## src/rtl/lsu_pkg.sv

```systemverilog
// Shared encodings for the load/store unit: decoder load/store codes, FSM states
// and the access-legality rule used when an access is first presented.
package lsu_pkg;

  localparam int unsigned BE_W  = 4;
  localparam int unsigned CNT_W = 8;

  localparam logic [2:0] LD_LW  = 3'd1;
  localparam logic [2:0] LD_LB  = 3'd2;
  localparam logic [2:0] LD_LH  = 3'd3;
  localparam logic [2:0] LD_LBU = 3'd4;
  localparam logic [2:0] LD_LHU = 3'd5;

  localparam logic [1:0] ST_NONE = 2'd0;
  localparam logic [1:0] ST_SB   = 2'd1;
  localparam logic [1:0] ST_SH   = 2'd2;
  localparam logic [1:0] ST_SW   = 2'd3;

  typedef enum logic [1:0] {
    IDLE = 2'd0,
    REQ  = 2'd1,
    DONE = 2'd2
  } state_t;

  // Misaligned for its size, or a load and a store claimed by the same instruction.
  function automatic logic access_illegal(input logic       ld,
                                          input logic [2:0] lc,
                                          input logic [1:0] sc,
                                          input logic [1:0] off);
    logic mis_ld;
    logic mis_st;
    if (lc == LD_LB || lc == LD_LBU)      mis_ld = 1'b0;
    else if (lc == LD_LH || lc == LD_LHU) mis_ld = off[0];
    else                                  mis_ld = (off != 2'b00);
    case (sc)
      ST_SH:   mis_st = off[0];
      ST_SW:   mis_st = (off != 2'b00);
      default: mis_st = 1'b0;
    endcase
    return (ld && sc != ST_NONE) || (ld && mis_ld) || (!ld && mis_st);
  endfunction

endpackage

```

## src/rtl/lsu_bus_ctrl_if.sv

```systemverilog
// Word-wide data-memory bus with req/ack handshake; read data valid with ack.
interface lsu_bus_ctrl_if #(
  parameter int unsigned XLEN = 32
);
  logic            req;
  logic            we;
  logic [XLEN-1:0] addr;
  logic [3:0]      be;
  logic [XLEN-1:0] wdata;
  logic            ack;
  logic [XLEN-1:0] rdata;

  modport master (output req, we, addr, be, wdata, input ack, rdata);
  modport slave  (input req, we, addr, be, wdata, output ack, rdata);
endinterface

```

## src/rtl/lsu_lane_align.sv

```systemverilog
// Byte-lane steering: store enables/replication and load extraction/extension.
module lsu_lane_align
  import lsu_pkg::*;
#(
  parameter int unsigned XLEN = 32
) (
  input  logic [1:0]      st_code,
  input  logic [1:0]      st_off,
  input  logic [XLEN-1:0] wdata,
  output logic [BE_W-1:0] be,
  output logic [XLEN-1:0] st_data,
  input  logic [2:0]      ld_code,
  input  logic [1:0]      ld_off,
  input  logic [XLEN-1:0] rword,
  output logic [XLEN-1:0] ld_data
);

  logic [7:0]  byte_sel;
  logic [15:0] half_sel;

  always_comb begin
    be      = 4'b1111;
    st_data = wdata;
    case (st_code)
      ST_SB: begin
        be      = 4'b0001 << st_off;
        st_data = {(XLEN/8){wdata[7:0]}};
      end
      ST_SH: begin
        be      = 4'b0011 << {st_off[1], 1'b0};
        st_data = {(XLEN/16){wdata[15:0]}};
      end
      default: ;
    endcase
  end

  assign byte_sel = rword[{ld_off, 3'b000} +: 8];
  assign half_sel = rword[{ld_off[1], 4'b0000} +: 16];

  always_comb begin
    ld_data = rword;
    case (ld_code)
      LD_LB:   ld_data = {{(XLEN-8){byte_sel[7]}}, byte_sel};
      LD_LBU:  ld_data = {{(XLEN-8){1'b0}}, byte_sel};
      LD_LH:   ld_data = {{(XLEN-16){half_sel[15]}}, half_sel};
      LD_LHU:  ld_data = {{(XLEN-16){1'b0}}, half_sel};
      default: ;
    endcase
  end

endmodule

```

## src/rtl/lsu_bus_ctrl.sv

```systemverilog
// Load/store unit: runs one memory access per instruction over the req/ack bus,
// stalls the core meanwhile and returns extended load data to write-back.
module lsu_bus_ctrl
  import lsu_pkg::*;
#(
  parameter int unsigned TIMEOUT = 255,
  parameter int unsigned XLEN    = 32
) (
  input  logic              clk,
  input  logic              rst,
  input  logic              ld_en,
  input  logic [2:0]        ld_code,
  input  logic [1:0]        st_code,
  input  logic [XLEN-1:0]   addr,
  input  logic [XLEN-1:0]   wdata,
  output logic              stall,
  output logic [XLEN-1:0]   rdata,
  output logic              rdata_valid,
  output logic              err,
  lsu_bus_ctrl_if.master    bus
);

  state_t           state;
  logic [CNT_W-1:0] cnt;
  logic [2:0]       ld_code_q;
  logic [1:0]       off_q;
  logic             is_ld_q;

  logic [BE_W-1:0]  be_st;
  logic [XLEN-1:0]  wdata_st;
  logic [XLEN-1:0]  ld_data;
  logic             access;
  logic             illegal;
  logic             timeout_hit;

  lsu_lane_align #(.XLEN(XLEN)) u_align (
    .st_code (st_code),
    .st_off  (addr[1:0]),
    .wdata   (wdata),
    .be      (be_st),
    .st_data (wdata_st),
    .ld_code (ld_code_q),
    .ld_off  (off_q),
    .rword   (bus.rdata),
    .ld_data (ld_data)
  );

  assign access      = ld_en | (st_code != ST_NONE);
  assign illegal     = access_illegal(ld_en, ld_code, st_code, addr[1:0]);
  assign timeout_hit = (cnt == CNT_W'(TIMEOUT - 1));

  // Stall must rise in the same cycle the access is presented; reset forces it low.
  assign stall = ~rst & ((state == REQ) | ((state == IDLE) & access));

  always_ff @(posedge clk or posedge rst) begin
    if (rst) begin
      state       <= IDLE;
      cnt         <= '0;
      ld_code_q   <= '0;
      off_q       <= '0;
      is_ld_q     <= 1'b0;
      rdata       <= '0;
      rdata_valid <= 1'b0;
      err         <= 1'b0;
      bus.req     <= 1'b0;
      bus.we      <= 1'b0;
      bus.addr    <= '0;
      bus.be      <= '0;
      bus.wdata   <= '0;
    end else begin
      rdata_valid <= 1'b0;
      err         <= 1'b0;
      case (state)
        IDLE: begin
          if (access) begin
            if (illegal) begin
              state <= DONE;
              err   <= 1'b1;
            end else begin
              state     <= REQ;
              cnt       <= '0;
              bus.req   <= 1'b1;
              bus.we    <= ~ld_en;
              bus.addr  <= {addr[XLEN-1:2], 2'b00};
              bus.be    <= ld_en ? 4'b1111 : be_st;
              bus.wdata <= wdata_st;
              ld_code_q <= ld_code;
              off_q     <= addr[1:0];
              is_ld_q   <= ld_en;
            end
          end
        end
        REQ: begin
          if (bus.ack) begin
            state   <= DONE;
            bus.req <= 1'b0;
            if (is_ld_q) begin
              rdata       <= ld_data;
              rdata_valid <= 1'b1;
            end
          end else if (timeout_hit) begin
            state   <= DONE;
            bus.req <= 1'b0;
            err     <= 1'b1;
          end else begin
            cnt <= cnt + CNT_W'(1);
          end
        end
        DONE:    state <= IDLE;
        default: state <= IDLE;
      endcase
    end
  end

endmodule

```

## src/flat_wrapper.sv

```systemverilog
// flat-port wrapper written by rule: the top's interface ports become plain ports
module lsu_bus_ctrl_flat import lsu_pkg::*;
#(
  parameter int unsigned TIMEOUT = 255,
  parameter int unsigned XLEN    = 32
)
  (clk, rst, ld_en, ld_code, st_code, addr, wdata, stall, rdata, rdata_valid, err, bus_req, bus_we, bus_addr, bus_be, bus_wdata, bus_ack, bus_rdata);
  lsu_bus_ctrl_if #(.XLEN(XLEN)) bus_i ();
  input  logic clk;
  input  logic rst;
  input  logic ld_en;
  input  logic [2:0] ld_code;
  input  logic [1:0] st_code;
  input  logic [XLEN-1:0] addr;
  input  logic [XLEN-1:0] wdata;
  output logic stall;
  output logic [XLEN-1:0] rdata;
  output logic rdata_valid;
  output logic err;
  output wire logic [$bits(bus_i.req)-1:0] bus_req;
  output wire logic [$bits(bus_i.we)-1:0] bus_we;
  output wire logic [$bits(bus_i.addr)-1:0] bus_addr;
  output wire logic [$bits(bus_i.be)-1:0] bus_be;
  output wire logic [$bits(bus_i.wdata)-1:0] bus_wdata;
  input wire logic [$bits(bus_i.ack)-1:0] bus_ack;
  input wire logic [$bits(bus_i.rdata)-1:0] bus_rdata;
  assign bus_req = bus_i.req;
  assign bus_we = bus_i.we;
  assign bus_addr = bus_i.addr;
  assign bus_be = bus_i.be;
  assign bus_wdata = bus_i.wdata;
  assign bus_i.ack = bus_ack;
  assign bus_i.rdata = bus_rdata;
  lsu_bus_ctrl #(.TIMEOUT(TIMEOUT), .XLEN(XLEN)) u_core (.clk(clk), .rst(rst), .ld_en(ld_en), .ld_code(ld_code), .st_code(st_code), .addr(addr), .wdata(wdata), .stall(stall), .rdata(rdata), .rdata_valid(rdata_valid), .err(err), .bus(bus_i));
endmodule
```

## config.mk

```make
export PLATFORM = ihp-sg13g2
export DESIGN_NAME = lsu_bus_ctrl_flat
export DESIGN_NICKNAME = d
export VERILOG_FILES = /design/src/rtl/lsu_pkg.sv /design/src/rtl/lsu_bus_ctrl_if.sv /design/src/rtl/lsu_lane_align.sv /design/src/rtl/lsu_bus_ctrl.sv /design/src/flat_wrapper.sv
export SDC_FILE = /design/constraint.sdc
export NUM_CORES = 1
export LEC_CHECK = 0
export BUFFER_PORTS_ARGS = -buffer_cell sg13g2_buf_2
export CORE_MARGIN = 30
export CORE_UTILIZATION = 56
export DETAILED_ROUTE_END_ITERATION = 7
export GPL_TIMING_DRIVEN = 1
export PLACE_DENSITY_LB_ADDON = 0.15
export SETUP_SLACK_MARGIN = 0.2
export SLEW_MARGIN = 15
export SYNTH_ARGS = -nofsm -noshare
export SYNTH_HDL_FRONTEND = slang
export SYNTH_SLANG_ARGS = --single-unit
export TNS_END_PERCENT = 50
```

## constraint.sdc

```tcl
create_clock -name clk -period 8.25 [get_ports clk]
set_clock_uncertainty 0.15 [all_clocks]
set_input_delay 1.65 -clock clk [delete_from_list [all_inputs] [get_ports clk]]
set_output_delay 1.65 -clock clk [all_outputs]
set_load 0.01 [all_outputs]
```

==> Implementation_results.wiki, run 1 <==
{| class="wikitable"
! Metric !! Value
|-
| Final Net Count || 929
|-
| Switching power total || 0.633 mW
|-
| Initial core utilization || 56.9%
|-
| Critical path class || primary input to primary output
|-
| Internal power contribution || 1.76 mW
|-
| Number of global-route vias before repair || 5,140
|-
| Hold Buf Count CTS || 0
|-
| Nature of the critical path startpoint || primary input
|-
| HPWL reported at the end of detailed placement || 22,100 µm
|-
| Total power density per cell area || 180 mW/mm²
|-
| WP data required || 6.45 ns
|-
| Final Max Tran Viols || 0
|-
| Die ar. || 0.0391 mm²
|-
| Final Setup Violations || 0
|-
| Fill cell count || 898
|-
| Routed vias/inst || 5.98
|-
| Clock tree from TritonCTS || done
|-
| Seq. cell area || 0.00578 mm²
|-
| Wire length of the first global-routing pass || 38,700 µm
|-
| Worst-case hold path end point || u_core.rdata[3]
|-
| Final WL || 26,600 µm
|-
| Failing checks || fanout limit
|-
| Buffer cell driving the clock tree root || buf_4
|-
| Fraction of layout instances using a drive strength above 1 || 31.9%
|-
| Worst ir drop on vdd || 0.00244 V
|-
| Upper clock frequency limit || 254 MHz
|-
| GPL Wtd Cong || 0.584
|-
| Die X-Extent || 198 µm
|-
| Sum of routed wire segments on Metal2 || 15,000 µm
|-
| Cells traversed along the worst timing path || buf_2 > or2_1 > nor3_1 > nor3_1 > buf_2
|-
| Count of different cell masters after synthesis || 33
|-
| Register-to-Register Setup Slack || 6.30 ns
|-
| Summed negative setup slack over all endpoints || 0 ns
|-
| Hold violation total from the final report || 0
|-
| Seq pwr share || 51.1%
|-
| Reported max-cap violation count || 0
|-
| Post-Synthesis Cells || 546
|-
| Endpoint of the most critical register-to-register path || u_core.bus.wdata[31]
|-
| Unrepaired setup endpoints after global routing || false
|-
| Hold_sp || u_core.rdata[3]
|-
| Share of power burned in combinational logic || 29.7%
|-
| Pin slew with the least headroom to its limit || 0.347 ns
|-
| Leak pwr || 424 nW
|-
| WL Metal4 || 636 µm
|-
| Area share of the leading cell type in the synthesized netlist || 54.4%
|-
| CP max-delay cell || or2_1
|-
| Detailed-router iteration count before antenna repair || 4
|-
| Remaining number of nets flagged by the antenna check after routing || 0
|-
| Clock Latency Late Sink || 0.42 ns
|-
| Classification of the worst-slack hold path || flip-flop to flip-flop
|-
| Flop and latch count out of synthesis || 118
|-
| Port Buffers || 207
|-
| Routed length on Metal3 || 10,900 µm
|-
| Cell count of the worst hold path || 2
|-
| Clock slew seen by the registers of the worst setup and hold paths || 0.03 ns
|-
| Result of the run || finished, violations left
|-
| DRC violation count after routing || 0
|-
| Share of the clock period used by the worst path || 47.7%
|-
| Area of the mapped netlist || 0.0106 mm²
|-
| Initial antenna violation count || 0
|-
| Global-route congestion overflow total || 0
|-
| Multi-input combinational cell area || 0.00401 mm²
|-
| CTS H-Tree Depth || 5
|-
| Post-CTS setup-driven buffer insertion count || 0
|-
| Core occupancy in the finished layout || 71.0%
|-
| Quantity of gates resized following cts || 0
|-
| R2R depth || 7
|-
| Time the final worst path needs with I/O delays and setup || 3.93 ns
|-
| Critical path data arrival time || 2.13 ns
|-
| Library cell occupying the most area in the post-synthesis netlist || dfrbpq_1
|-
| Critical path peak fanout || 8
|-
| Overall routing resource usage || 8.89%
|-
| Share of total power consumed by net switching || 26.5%
|-
| CTS Sinks || 118
|-
| Number of DRC markers after the initial detailed-route iteration || 250
|-
| Rel. slew slack || 86.1%
|-
| Std-Cell Core Area || 0.0187 mm²
|-
| Worst R2R Start || u_core.state[1]
|-
| WL per Instance || 31.9 µm
|-
| Cell types with the largest area share after synthesis || dfrbpq_1 54%, mux2_1 16%, a22oi_1 4.0%
|-
| Number of diodes added for antenna fixing || 0
|-
| Average size of a mapped cell || 19.5 µm²
|-
| Crit. End Element || primary output
|-
| Sequential-to-total area share from yosys stat || 54.4%
|-
| Max-fanout violation count || 1
|-
| Worst path max stage delay || 0.14 ns
|-
| Number of CTS-inserted buffers || 49
|-
| Cell Rows || 36
|-
| Tap Count || 0
|-
| Number of top-level pins || 210
|-
| Ys Warns || 1
|-
| Clock buffer depth || 3
|-
| Via count of the routed design || 4,973
|-
| Clock network fraction of total power || 19.2%
|-
| Pin count of the biggest net entering global routing || 17
|-
| Floorplan die height || 198 µm
|-
| Synthesis-to-finish area growth || 24.7%
|}
power by group through the flow:
stage / sequential (mW) / clock [mW] / combinational [mW]
floorplan: 1.25 / 0 / 0.402
global placement: 1.22 / 0 / 0.698
detailed placement: 1.23 / 0 / 0.716
CTS: 1.22 / 0.463 / 0.719
global route: 1.24 / 0.491 / 0.778
finish: 1.22 / 0.458 / 0.711
stage by stage:
stage | setup WS [ns] | instances | instance area [µm²] | hold WS (ns) | power, mW
after floorplan | 4.22 | 547 | 10600 | 0.133 | 1.66
after global placement | 4.33 | 773 | 12300 | 0.123 | 1.92
after detailed placement | 4.33 | 773 | 12300 | 0.130 | 1.95
after CTS | 4.33 | 832 | 13300 | 0.141 | 2.41
after global routing | 4.30 | 832 | 13300 | 0.157 | 2.51
final | 4.32 | 832 | 13300 | 0.136 | 2.39
Yosys cell counts:
cell,n
inv_2,1
nor4_1,3
buf_2,4
xor2_1,1
nand3_1,26
or2_1,3
nor2b_1,9
or2_2,1
dfrbpq_1,118
nand2_1,41
inv_1,46
tielo,1
a21oi_1,24
buf_1,22
mux2_2,3
a21o_1,2
buf_4,1
a221oi_1,1
nor2b_2,1
nor3_1,6
nor2_2,1
o21ai_1,46
mux2_1,93
buf_16,6
and2_1,2
and3_1,1
buf_8,4
nor2_1,21
a21oi_2,2
a22oi_1,39
nand2b_1,12
xnor2_1,3
nand4_1,2
kinds of logic (layout without fill, tap and decap cells):
| group | count (synthesis) | after routing | synth area share, % |
|---|---|---|---|
| AO/OA/AOI/OAI | 114 | 114 | 10.6 |
| other | 1 | 2 | 0.0683 |
| buffers and inverters | 84 | 369 | 7.85 |
| AND/OR/NAND/NOR | 129 | 129 | 10.1 |
| flip-flops | 118 | 118 | 54.4 |
| multiplexers | 96 | 96 | 16.4 |
| XOR/XNOR | 4 | 4 | 0.546 |
registers in the layout (all words and copies together) (netlist names):
register            count
u_core.rdata_valid      1
u_core.bus.we           1
u_core.off_q            2
u_core.rdata           32
u_core.bus.be           4
u_core.err              1
u_core.state            2
u_core.bus.wdata       32
u_core.bus.addr        30
u_core.is_ld_q          1
u_core.cnt              8
u_core.ld_code_q        3
u_core.bus.req          1
worst max path at each step:
stage,start,endpoint,slack (ns),cells after the start
2_1_floorplan,rst,u_core.bus.addr[10],4.22,1
3_3_place_gp,st_code[0],stall,4.33,5
3_5_place_dp,st_code[0],stall,4.33,5
4_1_cts,st_code[0],stall,4.33,5
5_1_grt,st_code[0],stall,4.30,5
6_report,st_code[0],stall,4.32,5
layer usage:
| layer | share of wire [%] | vias to the layer above | GRT usage, % |
|---|---|---|---|
| Metal1 | - | 2553 | - |
| Metal2 | 56 | 2301 | 23.8 |
| Metal3 | 41 | 119 | 13.0 |
| Metal4 | 2.4 | 0 | 0 |
| Metal5 | 0 | - | 0 |
area by class of cell:
| cell class | instances | area share [%] |
|---|---|---|
| tie cells | 2 | 0.109 |
| clock inverters | 10 | 0.411 |
| repair buffers | 263 | 17.2 |
| inverters | 47 | 1.94 |
| multi-input cells | 343 | 30.3 |
| flip-flops and latches | 118 | 43.6 |
| clock buffers | 49 | 6.46 |
critical path, delay by kind of cell:
kind | cells | cell delay [ns]
buf+inv | 2 | 0.20
simple gates | 3 | 0.28
layout by cell type (no fill, tap or decap), types with 12 or more instances in the layout:
master and instances:
a21oi_1 24, a22oi_1 39, buf_1 56, buf_2 207, buf_4 33, buf_8 16
dfrbpq_1 118, inv_1 56, mux2_1 93, nand2_1 41, nand2b_1 12, nand3_1 26
nor2_1 21, o21ai_1 46
(Power assumes the default switching activity.)
==> inputs of run 2 (changes only) <==
- CORE_UTILIZATION: 56 -> 47
- clock period: 8.25 -> 3.2 ns (I/O delays scaled with it)
==> run 2 against run 1 <==
  * The run still ends with fanout limit unresolved
  * Core utilization fell by 7.8 points
  * Register-to-register slack got worse by 4.8 ns
  * Critical path depth rose by 3
  * First-iteration DRC count rose by 1.2%
  * Final area rose by 5.1%
  * Total power rose to 3.0 times the previous value
  * Clock power rose to 4.5 times the previous value
  * Wire length rose by 3.3%
  * Sequential share of layout area fell by 2.1 points
  * Largest power group unchanged
==> Implementation_results.wiki, run 2 (same netlist as run 1, synthesis figures left out) <==
{| class="wikitable"
! Metric !! Value
|-
| Leak pwr || 619 nW
|-
| Pin slew with the least headroom to its limit || 0.353 ns
|-
| Final Net Count || 933
|-
| Routed vias/inst || 6.06
|-
| DRC violation count after routing || 0
|-
| Register-to-Register Setup Slack || 1.50 ns
|-
| GPL Wtd Cong || 0.593
|-
| Clock slew seen by the registers of the worst setup and hold paths || 0.02 ns
|-
| WL Metal4 || 563 µm
|-
| Fraction of layout instances using a drive strength above 1 || 31.8%
|-
| Initial antenna violation count || 0
|-
| Tap Count || 0
|-
| Sum of routed wire segments on Metal2 || 14,600 µm
|-
| CTS Sinks || 118
|-
| Total power density per cell area || 507 mW/mm²
|-
| Std-Cell Core Area || 0.0221 mm²
|-
| Critical path data arrival time || 2.20 ns
|-
| Worst R2R Start || u_core.state[1]
|-
| Buffer cell driving the clock tree root || buf_8
|-
| Synthesis-to-finish area growth || 31.1%
|-
| Quantity of gates resized following cts || 0
|-
| Number of global-route vias before repair || 5,302
|-
| Uppermost layer routed || Metal5
|-
| Clock Latency Late Sink || 0.36 ns
|-
| R2R depth || 6
|-
| CTS H-Tree Depth || 5
|-
| Remaining number of nets flagged by the antenna check after routing || 0
|-
| Worst-case hold path end point || u_core.bus.we
|-
| Reported max-cap violation count || 0
|-
| Failing checks || fanout limit
|-
| Rel. slew slack || 85.9%
|-
| Pin count of the biggest net entering global routing || 17
|-
| Leading registers by flop count || u_core.bus.wdata: 32 flops, u_core.rdata: 32 flops, u_core.bus.addr: 30 flops
|-
| Number of diodes added for antenna fixing || 0
|-
| Post-CTS setup-driven buffer insertion count || 0
|-
| Via count of the routed design || 5,067
|-
| Nature of the critical path startpoint || primary input
|-
| Fill cell count || 1,110
|-
| Hold violation total from the final report || 0
|-
| Time the final worst path needs with I/O delays and setup || 2.11 ns
|-
| Seq. cell area || 0.00578 mm²
|-
| Commonest cells after routing, fill and taps aside || 207 x buf_2, 118 x dfrbpq_1, 93 x mux2_1
|-
| Cell count of the worst hold path || 2
|-
| Number of DRC markers after the initial detailed-route iteration || 253
|-
| Core occupancy in the finished layout || 63.1%
|-
| Multi-input combinational cell area || 0.00401 mm²
|-
| Final WL || 27,500 µm
|-
| Critical path peak fanout || 8
|-
| WP data required || 3.29 ns
|-
| Initial core utilization || 48.2%
|-
| Summed negative setup slack over all endpoints || 0 ns
|-
| WL per Instance || 32.9 µm
|-
| Endpoint of the most critical register-to-register path || u_core.bus.addr[20]
|-
| Global-route congestion overflow total || 0
|-
| Unrepaired setup endpoints after global routing || false
|-
| Max-fanout violation count || 1
|-
| Number of top-level pins || 210
|-
| Detailed-router iteration count before antenna repair || 4
|-
| Hold Buf Count CTS || 0
|-
| Clock buffer depth || 3
|-
| Upper clock frequency limit || 473 MHz
|-
| Share of the clock period used by the worst path || 66.0%
|-
| Clock tree from TritonCTS || done
|-
| Number of CTS-inserted buffers || 49
|-
| Die ar. || 0.0443 mm²
|-
| Most common cell after layout, fill and taps aside || buf_2
|-
| Crit. End Element || flip-flop
|-
| Port Buffers || 207
|-
| Critical path class || primary input to flip-flop
|-
| Final Setup Violations || 0
|-
| Final Max Tran Viols || 0
|-
| HPWL reported at the end of detailed placement || 22,300 µm
|-
| Routed length on Metal3 || 12,300 µm
|-
| Floorplan die height || 210 µm
|-
| Hold_sp || u_core.bus.we
|-
| Overall routing resource usage || 8.14%
|-
| Die X-Extent || 210 µm
|-
| Wire length of the first global-routing pass || 40,400 µm
|-
| Classification of the worst-slack hold path || flip-flop to flip-flop
|-
| Worst ir drop on vdd || 0.0136 V
|-
| Result of the run || finished, violations left
|-
| Cell Rows || 39
|}
[run 2: cell count changes in the layout (fill, tap and decap cells not counted), sizes merged]
| cell | delta |
|---|---|
| buf | +4 |
[run 2: worst max path at each step]
stage               cells past startpoint                   to  slack (ns)        from
floorplan                               1  u_core.bus.addr[10]        1.17         rst
global placement                        8  u_core.bus.addr[22]        0.83     addr[1]
detailed placement                      8  u_core.bus.addr[20]        0.74  st_code[1]
CTS                                     8  u_core.bus.addr[20]        1.11  st_code[1]
global route                            8  u_core.bus.addr[17]        0.98  st_code[1]
finish                                  8  u_core.bus.addr[20]        1.09  st_code[1]
[run 2: area by class of cell]
class	instances	area share, %
clock buffers	49	10.8
clock inverters	10	0.391
inverters	47	1.86
multi-input cells	343	28.8
flip-flops and latches	118	41.5
tie cells	2	0.104
repair buffers	267	16.6
[run 2: stage by stage]
step / hold WS [ns] / worst slack, ns / power (mW) / cell area (µm²) / cells
final: 0.137 / 1.09 / 7.07 / 13900 / 836
after global routing: 0.158 / 0.983 / 7.41 / 13900 / 836
after CTS: 0.136 / 1.11 / 7.12 / 13900 / 836
after detailed placement: 0.130 / 0.736 / 5.02 / 12400 / 777
after global placement: 0.125 / 0.827 / 4.97 / 12400 / 777
after floorplan: 0.133 / 1.17 / 4.26 / 10600 / 547
[run 2: report_power, final]
part / total [mW] / switching (mW) / internal, mW
sequential: 3.15 / 0.249 / 2.90
clock: 2.08 / 0.590 / 1.49
combinational: 1.84 / 0.952 / 0.890
total: 7.07 / 1.79 / 5.27
[run 2: metal layers]
layer,vias up,global-route usage [%]
Metal1,2559,-
Metal2,2394,20.4
Metal3,110,13.0
Metal4,4,0
Metal5,-,0
[run 2: worst max-delay path: stages]
cell,delay (ns)
buf_2,0.10
or2_1,0.15
a221oi_1,0.15
o21ai_1,0.20
nor2_2,0.24
buf_1,0.25
buf_1,0.26
mux2_1,0.21
==> inputs of run 3 (changes only) <==
- clock period: 3.2 -> 1.8 ns (I/O delays scaled with it)
==> run 3 against run 2 <==
  * The flow still finishes with violations (fanout limit)
  * Sequential power increased by 77%
  * Die area unchanged
  * Register-to-register slack got worse by 1.2 ns
  * Count of clock-buffer cells in the layout unchanged
  * Cell count increased by 1.4%
  * Flip-flop and latch count unchanged
  * Setup slack got worse by 0.82 ns
  * Clock power increased by 75%
  * Sequential share of layout area decreased by 0.62 points
  * Core utilization increased by 0.96 points
  * Final area increased by 1.5%
  * Critical endpoint is now u_core.rdata[17]
==> Implementation_results.wiki, run 3 (same netlist as run 1, synthesis figures left out) <==
{| class="wikitable"
! Metric !! Value
|-
| Result of the run || finished, violations left
|-
| Failing checks || fanout limit
|-
| DRC violation count after routing || 0
|-
| WP data required || 1.88 ns
|-
| GPL Wtd Cong || 0.588
|-
| Worst ir drop on vdd || 0.00850 V
|-
| CTS Sinks || 118
|-
| Pin count of the biggest net entering global routing || 17
|-
| HPWL reported at the end of detailed placement || 22,200 µm
|-
| Commonest cells after routing, fill and taps aside || 213 x buf_2, 118 x dfrbpq_1, 93 x mux2_1
|-
| Critical path class || primary input to flip-flop
|-
| Number of global-route vias before repair || 5,186
|-
| Overall routing resource usage || 8.15%
|-
| Multi-input combinational cell area || 0.00401 mm²
|-
| Leading registers by flop count || u_core.bus.wdata: 32 flops, u_core.rdata: 32 flops, u_core.bus.addr: 30 flops
|-
| Metal2 demand-to-capacity share in global routing || 20.6%
|-
| Tap Count || 0
|-
| Hold violation total from the final report || 0
|-
| Std-Cell Core Area || 0.0221 mm²
|-
| Register-to-Register Setup Slack || 0.35 ns
|-
| Switching power total || 3.14 mW
|-
| Buffer cell driving the clock tree root || buf_8
|-
| Time the final worst path needs with I/O delays and setup || 1.53 ns
|-
| Clock buffer depth || 3
|-
| Reported max-cap violation count || 0
|-
| Number of CTS-inserted buffers || 49
|-
| Crit. End Element || flip-flop
|-
| Share of total power consumed by net switching || 25.0%
|-
| Die X-Extent || 210 µm
|-
| Initial core utilization || 48.2%
|-
| Most Crowded Layer GR || Metal2
|-
| Worst hold margin || 0.0328 ns
|-
| Final Max Tran Viols || 0
|-
| WL per Instance || 32.4 µm
|-
| Clock network fraction of total power || 29.1%
|-
| Cells traversed along the worst timing path || dlygate4sd3_1 > buf_2 > and2_1 > a21oi_1 > o21ai_1 > a21oi_2 > buf_1 > a22oi_1
|-
| Seq. cell area || 0.00578 mm²
|-
| Number of diodes added for antenna fixing || 0
|-
| Via count of the routed design || 4,928
|-
| Number of DRC markers after the initial detailed-route iteration || 233
|-
| Hold_sp || bus_rdata[25]
|-
| Metal3 layer usage reported by global route || 12.8%
|-
| Rel. slew slack || 86.1%
|-
| Pin slew with the least headroom to its limit || 0.348 ns
|-
| Final WL || 27,400 µm
|-
| Cell count of the worst hold path || 3
|-
| Total power density per cell area || 887 mW/mm²
|-
| Leak pwr || 617 nW
|-
| Synthesis-to-finish area growth || 33.1%
|-
| Initial antenna violation count || 0
|-
| Critical path data arrival time || 1.61 ns
|-
| Summed negative setup slack over all endpoints || 0 ns
|-
| Share of the clock period used by the worst path || 84.9%
|-
| Routed vias/inst || 5.81
|-
| Classification of the worst-slack hold path || primary input to flip-flop
|-
| R2R depth || 7
|-
| Internal power contribution || 9.41 mW
|-
| Seq pwr share || 44.5%
|-
| Worst R2R Start || u_core.off_q[1]
|-
| Number of top-level pins || 210
|-
| Clock Latency Late Sink || 0.37 ns
|-
| Unrepaired setup endpoints after global routing || false
|-
| Endpoint of the most critical register-to-register path || u_core.rdata[17]
|-
| Nature of the critical path startpoint || primary input
|-
| Port Buffers || 207
|-
| Upper clock frequency limit || 654 MHz
|-
| Clock tree from TritonCTS || done
|-
| Cell Rows || 39
|-
| Global-route congestion overflow total || 0
|-
| Worst path max stage delay || 0.37 ns
|-
| Wire length of the first global-routing pass || 40,200 µm
|-
| Detailed-router iteration count before antenna repair || 4
|-
| Critical path peak fanout || 6
|-
| Max-fanout violation count || 1
|-
| Final Setup Violations || 0
|-
| Share of power burned in combinational logic || 26.3%
|-
| Fill cell count || 1,067
|-
| Global routing usage on Metal4 || 0%
|-
| Die ar. || 0.0443 mm²
|-
| CTS H-Tree Depth || 5
|-
| CP max-delay cell || dlygate4sd3_1
|-
| Floorplan die height || 210 µm
|-
| Clock slew seen by the registers of the worst setup and hold paths || 0.02 ns
|-
| Worst-case hold path end point || u_core.rdata[25]
|-
| Fraction of layout instances using a drive strength above 1 || 32.5%
|-
| Most common cell after layout, fill and taps aside || buf_2
|-
| Final Net Count || 945
|-
| Remaining number of nets flagged by the antenna check after routing || 0
|}
-- run 3: final cells by class --
class,instances,share of cell area [%]
clock buffer,49,10.6
clock inverter,10,0.385
inverter,47,1.86
multi-input combinational,343,28.3
sequential,118,40.9
tie,2,0.103
timing repair buffer,279,17.8
-- run 3: worst max-delay path: cells and delay by family --
family / cells / cell delay [ns]
buffers and inverters: 3 / 0.62
AOI/OAI and AO/OA: 4 / 0.54
and+or+nand+nor: 1 / 0.07
-- run 3: metal layers --
metal | part of all wire (%) | vias to the layer above | wire length [µm]
Metal5 | 0.015 | - | 4
Metal4 | 1.8 | 2 | 492
Metal1 | - | 2577 | -
Metal2 | 55 | 2243 | 15000
Metal3 | 43 | 106 | 11900
-- run 3: power by group through the flow --
stage | logic (mW) | registers, mW | clock network (mW)
6_report | 3.30 | 5.59 | 3.65
3_5_place_dp | 3.32 | 5.62 | 0
2_1_floorplan | 1.84 | 5.73 | 0
3_3_place_gp | 3.27 | 5.60 | 0
5_1_grt | 3.63 | 5.69 | 3.82
4_1_cts | 3.36 | 5.61 | 3.69
-- run 3: repair_timing --
action	4_1_cts	5_1_grt
setup buffers	0	0
hold buffers	3	3
gates resized for setup	0	1
setup endpoints to repair	0	8
endpoints found under the hold margin	3	3
-- run 3: per-stage QoR --
| stage | instances | power (mW) | setup slack [ns] | utilization [%] | area, µm² |
|---|---|---|---|---|---|
| detailed placement | 783 | 8.94 | 0.0151 | 56.6 | 12500 |
| finish | 848 | 12.5 | 0.272 | 64.1 | 14200 |
| global route | 848 | 13.1 | 0.221 | 64.1 | 14200 |
| floorplan | 547 | 7.57 | 0.332 | - | 10600 |
| global placement | 783 | 8.87 | 0.0577 | 56.6 | 12500 |
| CTS | 845 | 12.7 | 0.280 | 63.9 | 14100 |
-- run 3: worst max-delay path by stage --
stage                                      to  slack, ns  cells after the start       startpoint
final                        u_core.rdata[17]       0.27                      8    bus_rdata[31]
after CTS                    u_core.rdata[19]       0.28                      8    bus_rdata[31]
after global routing         u_core.rdata[17]       0.22                      7  u_core.off_q[1]
after global placement    u_core.bus.addr[18]       0.06                      8          addr[1]
after detailed placement  u_core.bus.addr[19]       0.02                      8          addr[1]
after floorplan           u_core.ld_code_q[0]       0.33                      7          addr[0]
